--- src/rtl/seq_detect_param_if.sv ---
// Signal bundle between a bit-stream source/config master and the pattern detector.
interface seq_detect_param_if #(
  parameter int MAX_LEN = 8,
  parameter int CNT_W   = 8
);
  localparam int LEN_W = $clog2(MAX_LEN + 1);

  logic               en;
  logic               cfg_load;
  logic [MAX_LEN-1:0] cfg_pattern;
  logic [LEN_W-1:0]   cfg_len;
  logic               cfg_overlap;
  logic               din;
  logic               din_valid;
  logic               cnt_clr;
  logic               detect;
  logic [CNT_W-1:0]   match_cnt;
  logic [1:0]         state;

  modport master (
    output en, cfg_load, cfg_pattern, cfg_len, cfg_overlap, din, din_valid, cnt_clr,
    input  detect, match_cnt, state
  );

  modport slave (
    input  en, cfg_load, cfg_pattern, cfg_len, cfg_overlap, din, din_valid, cnt_clr,
    output detect, match_cnt, state
  );
endinterface

--- src/rtl/seq_detect_param.sv ---
// Moore serial-pattern detector: programmable pattern/length, overlap mode, saturating match counter.
// Detect is the registered MATCH state, one clk after the completing bit; no backpressure, din_valid qualifies input.
module seq_detect_param #(
  parameter int                 MAX_LEN     = 8,
  parameter int                 CNT_W       = 8,
  parameter logic [MAX_LEN-1:0] RST_PATTERN = 'b1010,
  parameter int                 RST_LEN     = 4,
  parameter bit                 RST_OVERLAP = 1'b1
) (
  input logic               clk,
  input logic               rst_n,
  seq_detect_param_if.slave bus
);
  localparam int LEN_W = $clog2(MAX_LEN + 1);

  typedef enum logic [1:0] {
    IDLE  = 2'd0,
    FILL  = 2'd1,
    ARMED = 2'd2,
    MATCH = 2'd3
  } state_e;

  state_e             state_q, state_d;
  logic [MAX_LEN-1:0] hist_q, hist_d;
  logic [LEN_W-1:0]   fill_q, fill_d;
  logic [MAX_LEN-1:0] pat_q;
  logic [LEN_W-1:0]   len_q;
  logic               ovl_q;
  logic [CNT_W-1:0]   cnt_q, cnt_d;

  logic               accept;
  logic [MAX_LEN:0]   hist_ext;
  logic [MAX_LEN-1:0] hist_nx;
  logic [MAX_LEN-1:0] len_mask;
  logic [LEN_W-1:0]   fill_nx;
  logic [LEN_W-1:0]   len_clamp;
  logic               hit;

  // Look-ahead of history/fill as if the current bit were accepted.
  always_comb begin
    accept   = bus.en & bus.din_valid & ~bus.cfg_load;
    hist_ext = {hist_q, bus.din};
    hist_nx  = hist_ext[MAX_LEN-1:0];
    fill_nx  = (fill_q >= len_q) ? len_q : fill_q + LEN_W'(1);
    len_mask = '0;
    for (int i = 0; i < MAX_LEN; i++) begin
      len_mask[i] = (LEN_W'(i) < len_q);
    end
    hit = (fill_nx == len_q) && (((hist_nx ^ pat_q) & len_mask) == '0);
  end

  always_comb begin
    len_clamp = bus.cfg_len;
    if (bus.cfg_len == '0) begin
      len_clamp = LEN_W'(1);
    end else if (bus.cfg_len > LEN_W'(MAX_LEN)) begin
      len_clamp = LEN_W'(MAX_LEN);
    end
  end

  always_comb begin
    state_d = state_q;
    hist_d  = hist_q;
    fill_d  = fill_q;
    if (!bus.en) begin
      state_d = IDLE;
      hist_d  = '0;
      fill_d  = '0;
    end else if (bus.cfg_load) begin
      state_d = FILL;
      hist_d  = '0;
      fill_d  = '0;
    end else begin
      if (accept) begin
        hist_d = hist_nx;
        fill_d = fill_nx;
      end
      unique case (state_q)
        IDLE: state_d = FILL;
        FILL: begin
          if (accept) begin
            if (hit)                   state_d = MATCH;
            else if (fill_nx == len_q) state_d = ARMED;
            else                       state_d = FILL;
          end
        end
        ARMED: begin
          if (accept && hit) state_d = MATCH;
        end
        MATCH: begin
          if (accept && hit) state_d = MATCH;
          else               state_d = ovl_q ? ARMED : FILL;
        end
        default: state_d = IDLE;
      endcase
      // Non-overlap mode discards the bits that formed the match.
      if (accept && hit && !ovl_q && state_q != IDLE) begin
        hist_d = '0;
        fill_d = '0;
      end
    end
  end

  always_comb begin
    cnt_d = cnt_q;
    if (bus.cnt_clr) begin
      cnt_d = '0;
    end else if (state_d == MATCH && cnt_q != '1) begin
      cnt_d = cnt_q + CNT_W'(1);
    end
  end

  always_ff @(posedge clk or negedge rst_n) begin
    if (!rst_n) begin
      state_q <= IDLE;
      hist_q  <= '0;
      fill_q  <= '0;
      cnt_q   <= '0;
      pat_q   <= RST_PATTERN;
      len_q   <= LEN_W'(RST_LEN);
      ovl_q   <= RST_OVERLAP;
    end else begin
      state_q <= state_d;
      hist_q  <= hist_d;
      fill_q  <= fill_d;
      cnt_q   <= cnt_d;
      if (bus.cfg_load) begin
        pat_q <= bus.cfg_pattern;
        len_q <= len_clamp;
        ovl_q <= bus.cfg_overlap;
      end
    end
  end

  assign bus.detect    = (state_q == MATCH);
  assign bus.match_cnt = cnt_q;
  assign bus.state     = state_q;

endmodule

--- src/flat_wrapper.sv ---
// flat-port wrapper written by rule: the top's interface ports become plain ports
module seq_detect_param_flat 
#(
  parameter int                 MAX_LEN     = 8,
  parameter int                 CNT_W       = 8,
  parameter logic [MAX_LEN-1:0] RST_PATTERN = 'b1010,
  parameter int                 RST_LEN     = 4,
  parameter bit                 RST_OVERLAP = 1'b1
)
  (clk, rst_n, bus_en, bus_cfg_load, bus_cfg_pattern, bus_cfg_len, bus_cfg_overlap, bus_din, bus_din_valid, bus_cnt_clr, bus_detect, bus_match_cnt, bus_state);
  seq_detect_param_if #(.MAX_LEN(MAX_LEN), .CNT_W(CNT_W)) bus_i ();
  input logic clk;
  input logic rst_n;
  input wire logic [$bits(bus_i.en)-1:0] bus_en;
  input wire logic [$bits(bus_i.cfg_load)-1:0] bus_cfg_load;
  input wire logic [$bits(bus_i.cfg_pattern)-1:0] bus_cfg_pattern;
  input wire logic [$bits(bus_i.cfg_len)-1:0] bus_cfg_len;
  input wire logic [$bits(bus_i.cfg_overlap)-1:0] bus_cfg_overlap;
  input wire logic [$bits(bus_i.din)-1:0] bus_din;
  input wire logic [$bits(bus_i.din_valid)-1:0] bus_din_valid;
  input wire logic [$bits(bus_i.cnt_clr)-1:0] bus_cnt_clr;
  output wire logic [$bits(bus_i.detect)-1:0] bus_detect;
  output wire logic [$bits(bus_i.match_cnt)-1:0] bus_match_cnt;
  output wire logic [$bits(bus_i.state)-1:0] bus_state;
  assign bus_i.en = bus_en;
  assign bus_i.cfg_load = bus_cfg_load;
  assign bus_i.cfg_pattern = bus_cfg_pattern;
  assign bus_i.cfg_len = bus_cfg_len;
  assign bus_i.cfg_overlap = bus_cfg_overlap;
  assign bus_i.din = bus_din;
  assign bus_i.din_valid = bus_din_valid;
  assign bus_i.cnt_clr = bus_cnt_clr;
  assign bus_detect = bus_i.detect;
  assign bus_match_cnt = bus_i.match_cnt;
  assign bus_state = bus_i.state;
  seq_detect_param #(.MAX_LEN(MAX_LEN), .CNT_W(CNT_W), .RST_PATTERN(RST_PATTERN), .RST_LEN(RST_LEN), .RST_OVERLAP(RST_OVERLAP)) u_core (.clk(clk), .rst_n(rst_n), .bus(bus_i));
endmodule
--- config.mk ---
export PLATFORM = asap7
export DESIGN_NAME = seq_detect_param_flat
export DESIGN_NICKNAME = d
export VERILOG_FILES = /design/src/rtl/seq_detect_param_if.sv /design/src/rtl/seq_detect_param.sv /design/src/flat_wrapper.sv
export SDC_FILE = /design/constraint.sdc
export NUM_CORES = 1
export LEC_CHECK = 0
export ABC_AREA = 1
export BUFFER_PORTS_ARGS = -buffer_cell BUFx2_ASAP7_75t_R
export CAP_MARGIN = 20
export CORE_ASPECT_RATIO = 0.75
export CORE_MARGIN = 1.2
export CORE_UTILIZATION = 53
export CORNER = WC
export CTS_CLUSTER_DIAMETER = 15
export CTS_CLUSTER_SIZE = 24
export DETAILED_ROUTE_END_ITERATION = 16
export PLACE_DENSITY = 0.75
export SLEW_MARGIN = 25
export SYNTH_ARGS = -nofsm -noshare
export SYNTH_HDL_FRONTEND = slang
export SYNTH_SLANG_ARGS = --single-unit
export TNS_END_PERCENT = 5
--- constraint.sdc ---
# times in ps, capacitances in fF
create_clock -name clk -period 430 [get_ports clk]
set_clock_uncertainty 5 [all_clocks]
set_input_delay 21.5 -clock clk [delete_from_list [all_inputs] [get_ports clk]]
set_output_delay 21.5 -clock clk [all_outputs]
set_load 5 [all_outputs]
Word level (Yosys, flattened, before mapping) --
Cells that the tools add are included.
Storage, ports and cells: flip-flop bits (word level) 34, latch bits 0, memory bits (writable) 0, memory bits (read-only) 0, input bits 20, output and inout port bits 11, logic and storage cells 64, memories kept 0
Cells by class: $add $sub $neg 2, multipliers 0, div/mod/pow operators 0, $lt $le $gt $ge 10, equality and inequality tests 7, shifts and indexed selects 0, mux-type cells 22, bitwise logic cells 5, reduce and logical (&&, ||, !) cells 11
Operator list (number):
- $mux 4 | 7
- $mux 7 | 4
- $lt 3x4->1 const A | 4
- $mux 2 | 8
- $mux 8 | 2
- $add 8x1->8 const B | 1
- $and 8x8->8 | 1
- $logic_not 8->1 | 1
- $lt 1x4->1 const A | 2
- $lt 2x4->1 const A | 2
- $ne 8x8->1 const B | 1
- $pmux 2 s4 | 1
- $xor 8x8->8 | 1
- $eq 2x2->1 const B | 3
- $logic_and 1x1->1 | 5
- $add 4x1->4 const B | 1
- $eq 4x4->1 | 1
- $ge 4x4->1 | 1
- $gt 4x4->1 const B | 1
- $logic_not 4->1 | 1
- $ne 4x1->1 const B | 1
- $reduce_bool 2->1 | 2
- $and 1x1->1 | 2
- $eq 2x1->1 const B | 1
- other kinds (3) | 3

Depth between registers and ports, before layout --
depth in word-level cells 13, gate-level depth with buffers 12, mapped depth without buffers 11

Least setup slack after synthesis --
No wires, ideal clock.
path kind flip-flop to flip-flop, from reg u_core.len_q[3], to reg u_core.hist_q[2], library setup time 39.0 ps, arrival 432.7 ps, data required time 386.0 ps, setup slack -46.8 ps, stages on the path, launching flop included 11, path buffers 1, clock period less this slack 476.8 ps, cell sequence DFFASRHQNx1 NAND2x1 NOR2x1 OAI22x1 NOR2x1 NAND2x1 INVx1 NAND3x2 OAI21x1 BUFx6f OAI21x1
On the way: longest elaborated chain between the ends 10, elaborated cells on any way between the ends 21, those cells by class order compare (9); eq/ne (2); mux (4); bitwise (1); reduce/logical (5)
RTL lines:
- start, declared | RTL line seq_detect_param.sv:27 | logic [LEN_W-1:0] len_q;
- start signal, assigned | RTL line seq_detect_param.sv:120 | len_q <= LEN_W'(RST_LEN);
- start signal, assigned | RTL line seq_detect_param.sv:129 | len_q <= len_clamp;
- $ge 4x4->1, or another cell as far along | RTL line seq_detect_param.sv:44 | fill_nx = (fill_q >= len_q) ? len_q : fill_q + LEN_W'(1);
- $mux 4 or $and 8x8->8 (tied branches) | RTL line seq_detect_param.sv:44, seq_detect_param.sv:49
- $eq 4x4->1 or $logic_not 8->1 (tied branches) | RTL line seq_detect_param.sv:49 | hit = (fill_nx == len_q) && (((hist_nx ^ pat_q) & len_mask) == '0);
- $logic_and 1x1->1 (*) | RTL line seq_detect_param.sv:49
- $logic_and 1x1->1 (*) (3 in series) | RTL line seq_detect_param.sv:97 | if (accept && hit && !ovl_q && state_q != IDLE) begin
- $mux 7 | RTL line seq_detect_param.sv:97
- $mux 7 | RTL line seq_detect_param.sv:69 | end else if (bus.cfg_load) begin
- $mux 7 | RTL line seq_detect_param.sv:65 | if (!bus.en) begin
- end signal, assigned | RTL line seq_detect_param.sv:124 | hist_q <= hist_d;
- end, declared | RTL line seq_detect_param.sv:24 | logic [MAX_LEN-1:0] hist_q, hist_d;
Every way passes the cells marked *; elsewhere a longest branch is shown, timed or not. A chain may end at the register's enable or synchronous reset.

Worst setup path in the final report --
from reg u_core.fill_q[1], to reg u_core.cnt_q[0], in the netlist u_core.bus.match_cnt[0]
On the way: longest elaborated chain between the ends 12, elaborated cells on any way between the ends 17, those cells by class add/sub (1); order compare (1); eq/ne (2); mux (9); reduce/logical (4)
RTL lines:
- start, declared | RTL line seq_detect_param.sv:25 | logic [LEN_W-1:0] fill_q, fill_d;
- start signal, assigned | RTL line seq_detect_param.sv:125 | fill_q <= fill_d;
- $add 4x1->4 or $ge 4x4->1 (tied branches) | RTL line seq_detect_param.sv:44
- $mux 4 (*) | RTL line seq_detect_param.sv:44
- $eq 4x4->1 (*) | RTL line seq_detect_param.sv:49, seq_detect_param.sv:83
- $mux 2 or $logic_and 1x1->1 (tied branches) | RTL line seq_detect_param.sv:83, seq_detect_param.sv:49
- $mux 2 or $logic_and 1x1->1 (tied branches) | RTL line seq_detect_param.sv:82, seq_detect_param.sv:88, seq_detect_param.sv:91
- $mux 2, on equally long branches | RTL line seq_detect_param.sv:81, seq_detect_param.sv:88, seq_detect_param.sv:91
- $pmux 2 s4 (*) | RTL line seq_detect_param.sv:78 | unique case (state_q)
- $mux 2 (*) | RTL line seq_detect_param.sv:69
- $mux 2 (*) | RTL line seq_detect_param.sv:65
- $eq 2x2->1 (*) | RTL line seq_detect_param.sv:108 | end else if (state_d == MATCH && cnt_q != '1) begin
- $logic_and 1x1->1 (*) | RTL line seq_detect_param.sv:108
- $reduce_bool 2->1 (no source line) (*)
- end signal, assigned | RTL line seq_detect_param.sv:126 | cnt_q <= cnt_d;
- end, declared | RTL line seq_detect_param.sv:29 | logic [CNT_W-1:0] cnt_q, cnt_d;
Marked as above.

==> key figures <==
Timing
  • Post-route setup slack: -46.7 ps
  • Setup violations, final: 21
  • Worst slew margin: 55.2%
  • Final-report max-slew violation count: 0
  • Period utilization: 111%
  • RSZ-0062 raised after global routing: yes
  • Transition time of the tightest slew-check pin: 143 ps
  • Final hold violation count: 0
  • Achievable frequency: 2100 MHz
  • Time the final worst path needs with I/O delays and setup: between 400 and 500 ps

Worst setup path
  • Chain of cells forming the critical path: BUFx3 > AND2x2 > NOR2x1 > OAI21x1 > NOR2x1 > NAND2x1 > AOI21x1 > NAND3x2 > BUFx6f > NOR2x2 > NOR2x1 > NOR2x1
  • Element type at the critical path end: flip-flop
  • Critical path data arrival time: 524 ps
  • Critical path class: flip-flop to flip-flop
  • Data required time of the critical path: 478 ps
  • Crit-path max cell delay: about 120 ps
  • Count of buffer and inverter cells on the critical path: 2
  • Cell with the biggest individual delay on the critical path: DFFASRHQNx1_ASAP7_75t_R
  • Most prevalent standard cell on the critical path: NOR2x1_ASAP7_75t_R
  • Delay-heaviest family, CP: simple AND/OR/NAND/NOR gates
  • Startpoint kind of the worst setup timing path: flip-flop
  • Maximum fanout count along the critical path: 5

Run
  • Number of max-cap violations: 0

Synthesis
  • Predominant post-synthesis flop cell: DFFASRHQNx1_ASAP7_75t_R
  • Sequential element share of the synthesized area: 39.3%
  • Netlist cell types: 27
  • Area share of the leading cell type in the synthesized netlist: 39.3%
  • Number of warning messages in the yosys log: 1
  • Cells after synthesis: ~240
  • Synthesized area divided by synthesized cell count: 0.138 um2
  • Number of flip-flops and latches in the synthesized netlist: 34
  • Top cells by area, synth: DFFASRHQNx1_ASAP7_75t_R, NOR2x1_ASAP7_75t_R, OAI21x1_ASAP7_75t_R
  • Largest area contributor in the netlist: DFFASRHQNx1_ASAP7_75t_R
  • Share of synthesized registers carrying an async set or reset: 100%
  • Cell Area, Synth: 32.8 um2

GRT
  • Wire length of the first global-routing pass: 1.14 mm
  • Via count of the first global-routing pass: 2,472
  • Grt total ovfl: 0
  • Total routing usage reported by global routing: ~8.2%
  • Largest net degree at the start of global routing: 21

Clock tree
  • Cell at the root of the clock tree: BUFx2_ASAP7_75t_R
  • Clock buffer count from CTS: 5
  • Clock network latency to the later pin of the worst-skew pair: just over 80 ps
  • Number of clock sinks: 34
  • H-Tree Depth: 2
  • Clock transition at the registers of the reported paths: 60 ps
  • Clock tree buffer depth: 2
  • CTS tree: built

Outcome
  • Outcome: complete, but fails checks
  • Failing checks: setup timing

Floorplan
  • Area of the die: 106 um2
  • Row Count: 24
  • Floorplan die width: 11.5 um
  • Vert. Die Dim: 9.21 um
  • Initial standard-cell utilization of the core: 56.1%
  • Core footprint: 58.4 um2
  • I/O pin cnt: 31

Pwr
  • Leakage component of the power: 487 nW
  • Overall power consumption: 0.145 mW
  • Maximum ir drop on the vdd rail: 0.00126 V
  • Total power density per cell area: approximately 3200 nW/um2

Detailed routing
  • Routed length on M3: 324 um
  • Uppermost signal routing layer after detailed routing: M5
  • Antenna-violating nets left: 0
  • Pre-antenna DRT Iters: 4
  • Iteration-0 DRC count of the detailed router: 54
  • Via-to-Cell Ratio: around 6
  • Total DRC errors in the routed layout: 0
  • Total M4 wirelength after detailed routing: 64 um
  • Wirelength per Cell: 1.53 um
  • Detailed-route via count: 2,633
  • Total length of routed wires: 672 um
  • M2 routed wirelength after detailed routing: 261 um

Cells and area
  • Fill cells: 281
  • FF+latch area: 12.9 um2
  • ANT cells: 0
  • Layout overhead on the synthesized area: 36.7%
  • Commonest non-fill, non-tap cells in the layout: BUFx2_ASAP7_75t_R, NOR2x1_ASAP7_75t_R, DFFASRHQNx1_ASAP7_75t_R, TIEHIx1_ASAP7_75t_R, INVx1_ASAP7_75t_R
  • Non-Filler Instances: 438
  • Share of cells above drive strength 1: 42.8%
  • Multi-input gate area: approximately 18 um2
  • Most common cell after layout, fill and taps aside: BUFx2_ASAP7_75t_R
  • Post-layout nets: 409
  • Final Core Density: ~77%

Place
  • Count of input and output buffers: 30
  • Cell Count Post-Placement: 387
  • Final HPWL DP: 490 um
  • Weighted congestion reported at the end of routability-driven placement: 0.599

Hold path
  • Worst min-delay path category: input pin to flip-flop
report_power, final:
part | total, mW | leakage (nW) | internal, mW | switching [mW]
sequential | 0.0536 | 69.0 | 0.0505 | 0.00306
combinational | 0.0510 | 409 | 0.0244 | 0.0262
clock | 0.0402 | 8.60 | 0.0121 | 0.0281
final timing paths:
| path | from | end | slack, ps | cells after the start |
|---|---|---|---|---|
| min in group asynchronous | rst_n | u_core.bus.match_cnt[5]$_DFFE_PN0P_ | 12 | 4 |
| max in group asynchronous | rst_n | u_core.len_q[2]$_DFFE_PN1P_ | 327 | 4 |
| setup / recovery | u_core.fill_q[1]$_DFFE_PN0P_ | u_core.bus.match_cnt[0]$_DFFE_PN0P_ | -47 | 12 |
| setup reg to reg | u_core.fill_q[1]$_DFFE_PN0P_ | u_core.bus.match_cnt[0]$_DFFE_PN0P_ | -47 | 12 |
| hold reg to reg | u_core.bus.match_cnt[4]$_DFFE_PN0P_ | u_core.bus.match_cnt[4]$_DFFE_PN0P_ | 96 | 3 |
| hold / removal | bus_cfg_pattern[2] | u_core.pat_q[2]$_DFFE_PN0P_ | 6 | 4 |
cell type report:
class                           count  share of cell area (%)
Multi-Input combinational cell    161                    39.4
Sequential cell                    34                    28.8
Timing Repair Buffer              117                    20.2
Inverter                           36                    3.87
Tie cell                           34                    3.32
Tap cell                           48                    3.12
Clock buffer                        5                   0.813
Clock inverter                      3                   0.553
synthesized netlist by cell type (2+ instances only):
| cell type | number |
|---|---|
| AND2x2_ASAP7_75t_R | 7 |
| AND3x1_ASAP7_75t_R | 3 |
| AO21x1_ASAP7_75t_R | 15 |
| AO22x1_ASAP7_75t_R | 2 |
| AOI21x1_ASAP7_75t_R | 11 |
| BUFx2_ASAP7_75t_R | 2 |
| BUFx6f_ASAP7_75t_R | 4 |
| DFFASRHQNx1_ASAP7_75t_R | 34 |
| INVx1_ASAP7_75t_R | 29 |
| INVx2_ASAP7_75t_R | 5 |
| INVx3_ASAP7_75t_R | 2 |
| NAND2x1_ASAP7_75t_R | 23 |
| NAND3x1_ASAP7_75t_R | 2 |
| NAND3x2_ASAP7_75t_R | 2 |
| NOR2x1_ASAP7_75t_R | 35 |
| NOR2x2_ASAP7_75t_R | 3 |
| OA21x2_ASAP7_75t_R | 4 |
| OAI21x1_ASAP7_75t_R | 25 |
| OAI22x1_ASAP7_75t_R | 3 |
| OR3x1_ASAP7_75t_R | 9 |
| XNOR2x2_ASAP7_75t_R | 6 |
| XOR2x2_ASAP7_75t_R | 7 |
cells by family (layout without fill, tap and decap cells):
group,Yosys count,in the layout,share of synthesized area [%]
AO/OA/AOI/OAI,61,61,20.6
XOR/XNOR,15,15,7.43
buffers and inverters,42,161,7.43
flip-flops,34,34,39.3
other,1,34,0.133
AND/OR/NAND/NOR,85,85,25.1
registers in the layout, indices dropped and copies added (netlist names):
name                  count
u_core.len_q              4
u_core.hist_q             7
u_core.bus.match_cnt      8
u_core.ovl_q              1
u_core.pat_q              8
u_core.fill_q             4
u_core.bus.state          2
stage by stage:
stage               setup WS [ps]  setup TNS (ps)  hold slack, ps  instance area (um2)
finish                      -46.7            -831            5.79                 44.8
global route                -68.3           -1258           0.356                 44.8
CTS                         -52.7            -977            5.27                 44.7
detailed placement          -53.5           -1005            45.8                 40.7
global placement            -49.4            -933            45.8                 40.7
floorplan                   -46.8            -727           -26.3                 34.2
tightest hold or removal path: stages:
cell and delay (ps):
BUFx2_ASAP7_75t_R 23, BUFx2_ASAP7_75t_R 26, BUFx2_ASAP7_75t_R 26, AO21x1_ASAP7_75t_R 28
routing by layer:
layer	vias up	global-route usage, %
M7	-	0
M6	0	0
M5	0	2.11
M4	23	2.49
M3	159	15.3
M2	1434	19.8
M1	1017	-
timing repair:
item | in CTS | in global routing
hold endpoints to repair | 43 | 0
setup buffers | 5 | 0
endpoints found under the setup margin | 21 | 21
hold buffers | 38 | 0
gates resized for setup | 5 | 4
pin swaps | 11 | 9
(Power assumes the default switching activity.)
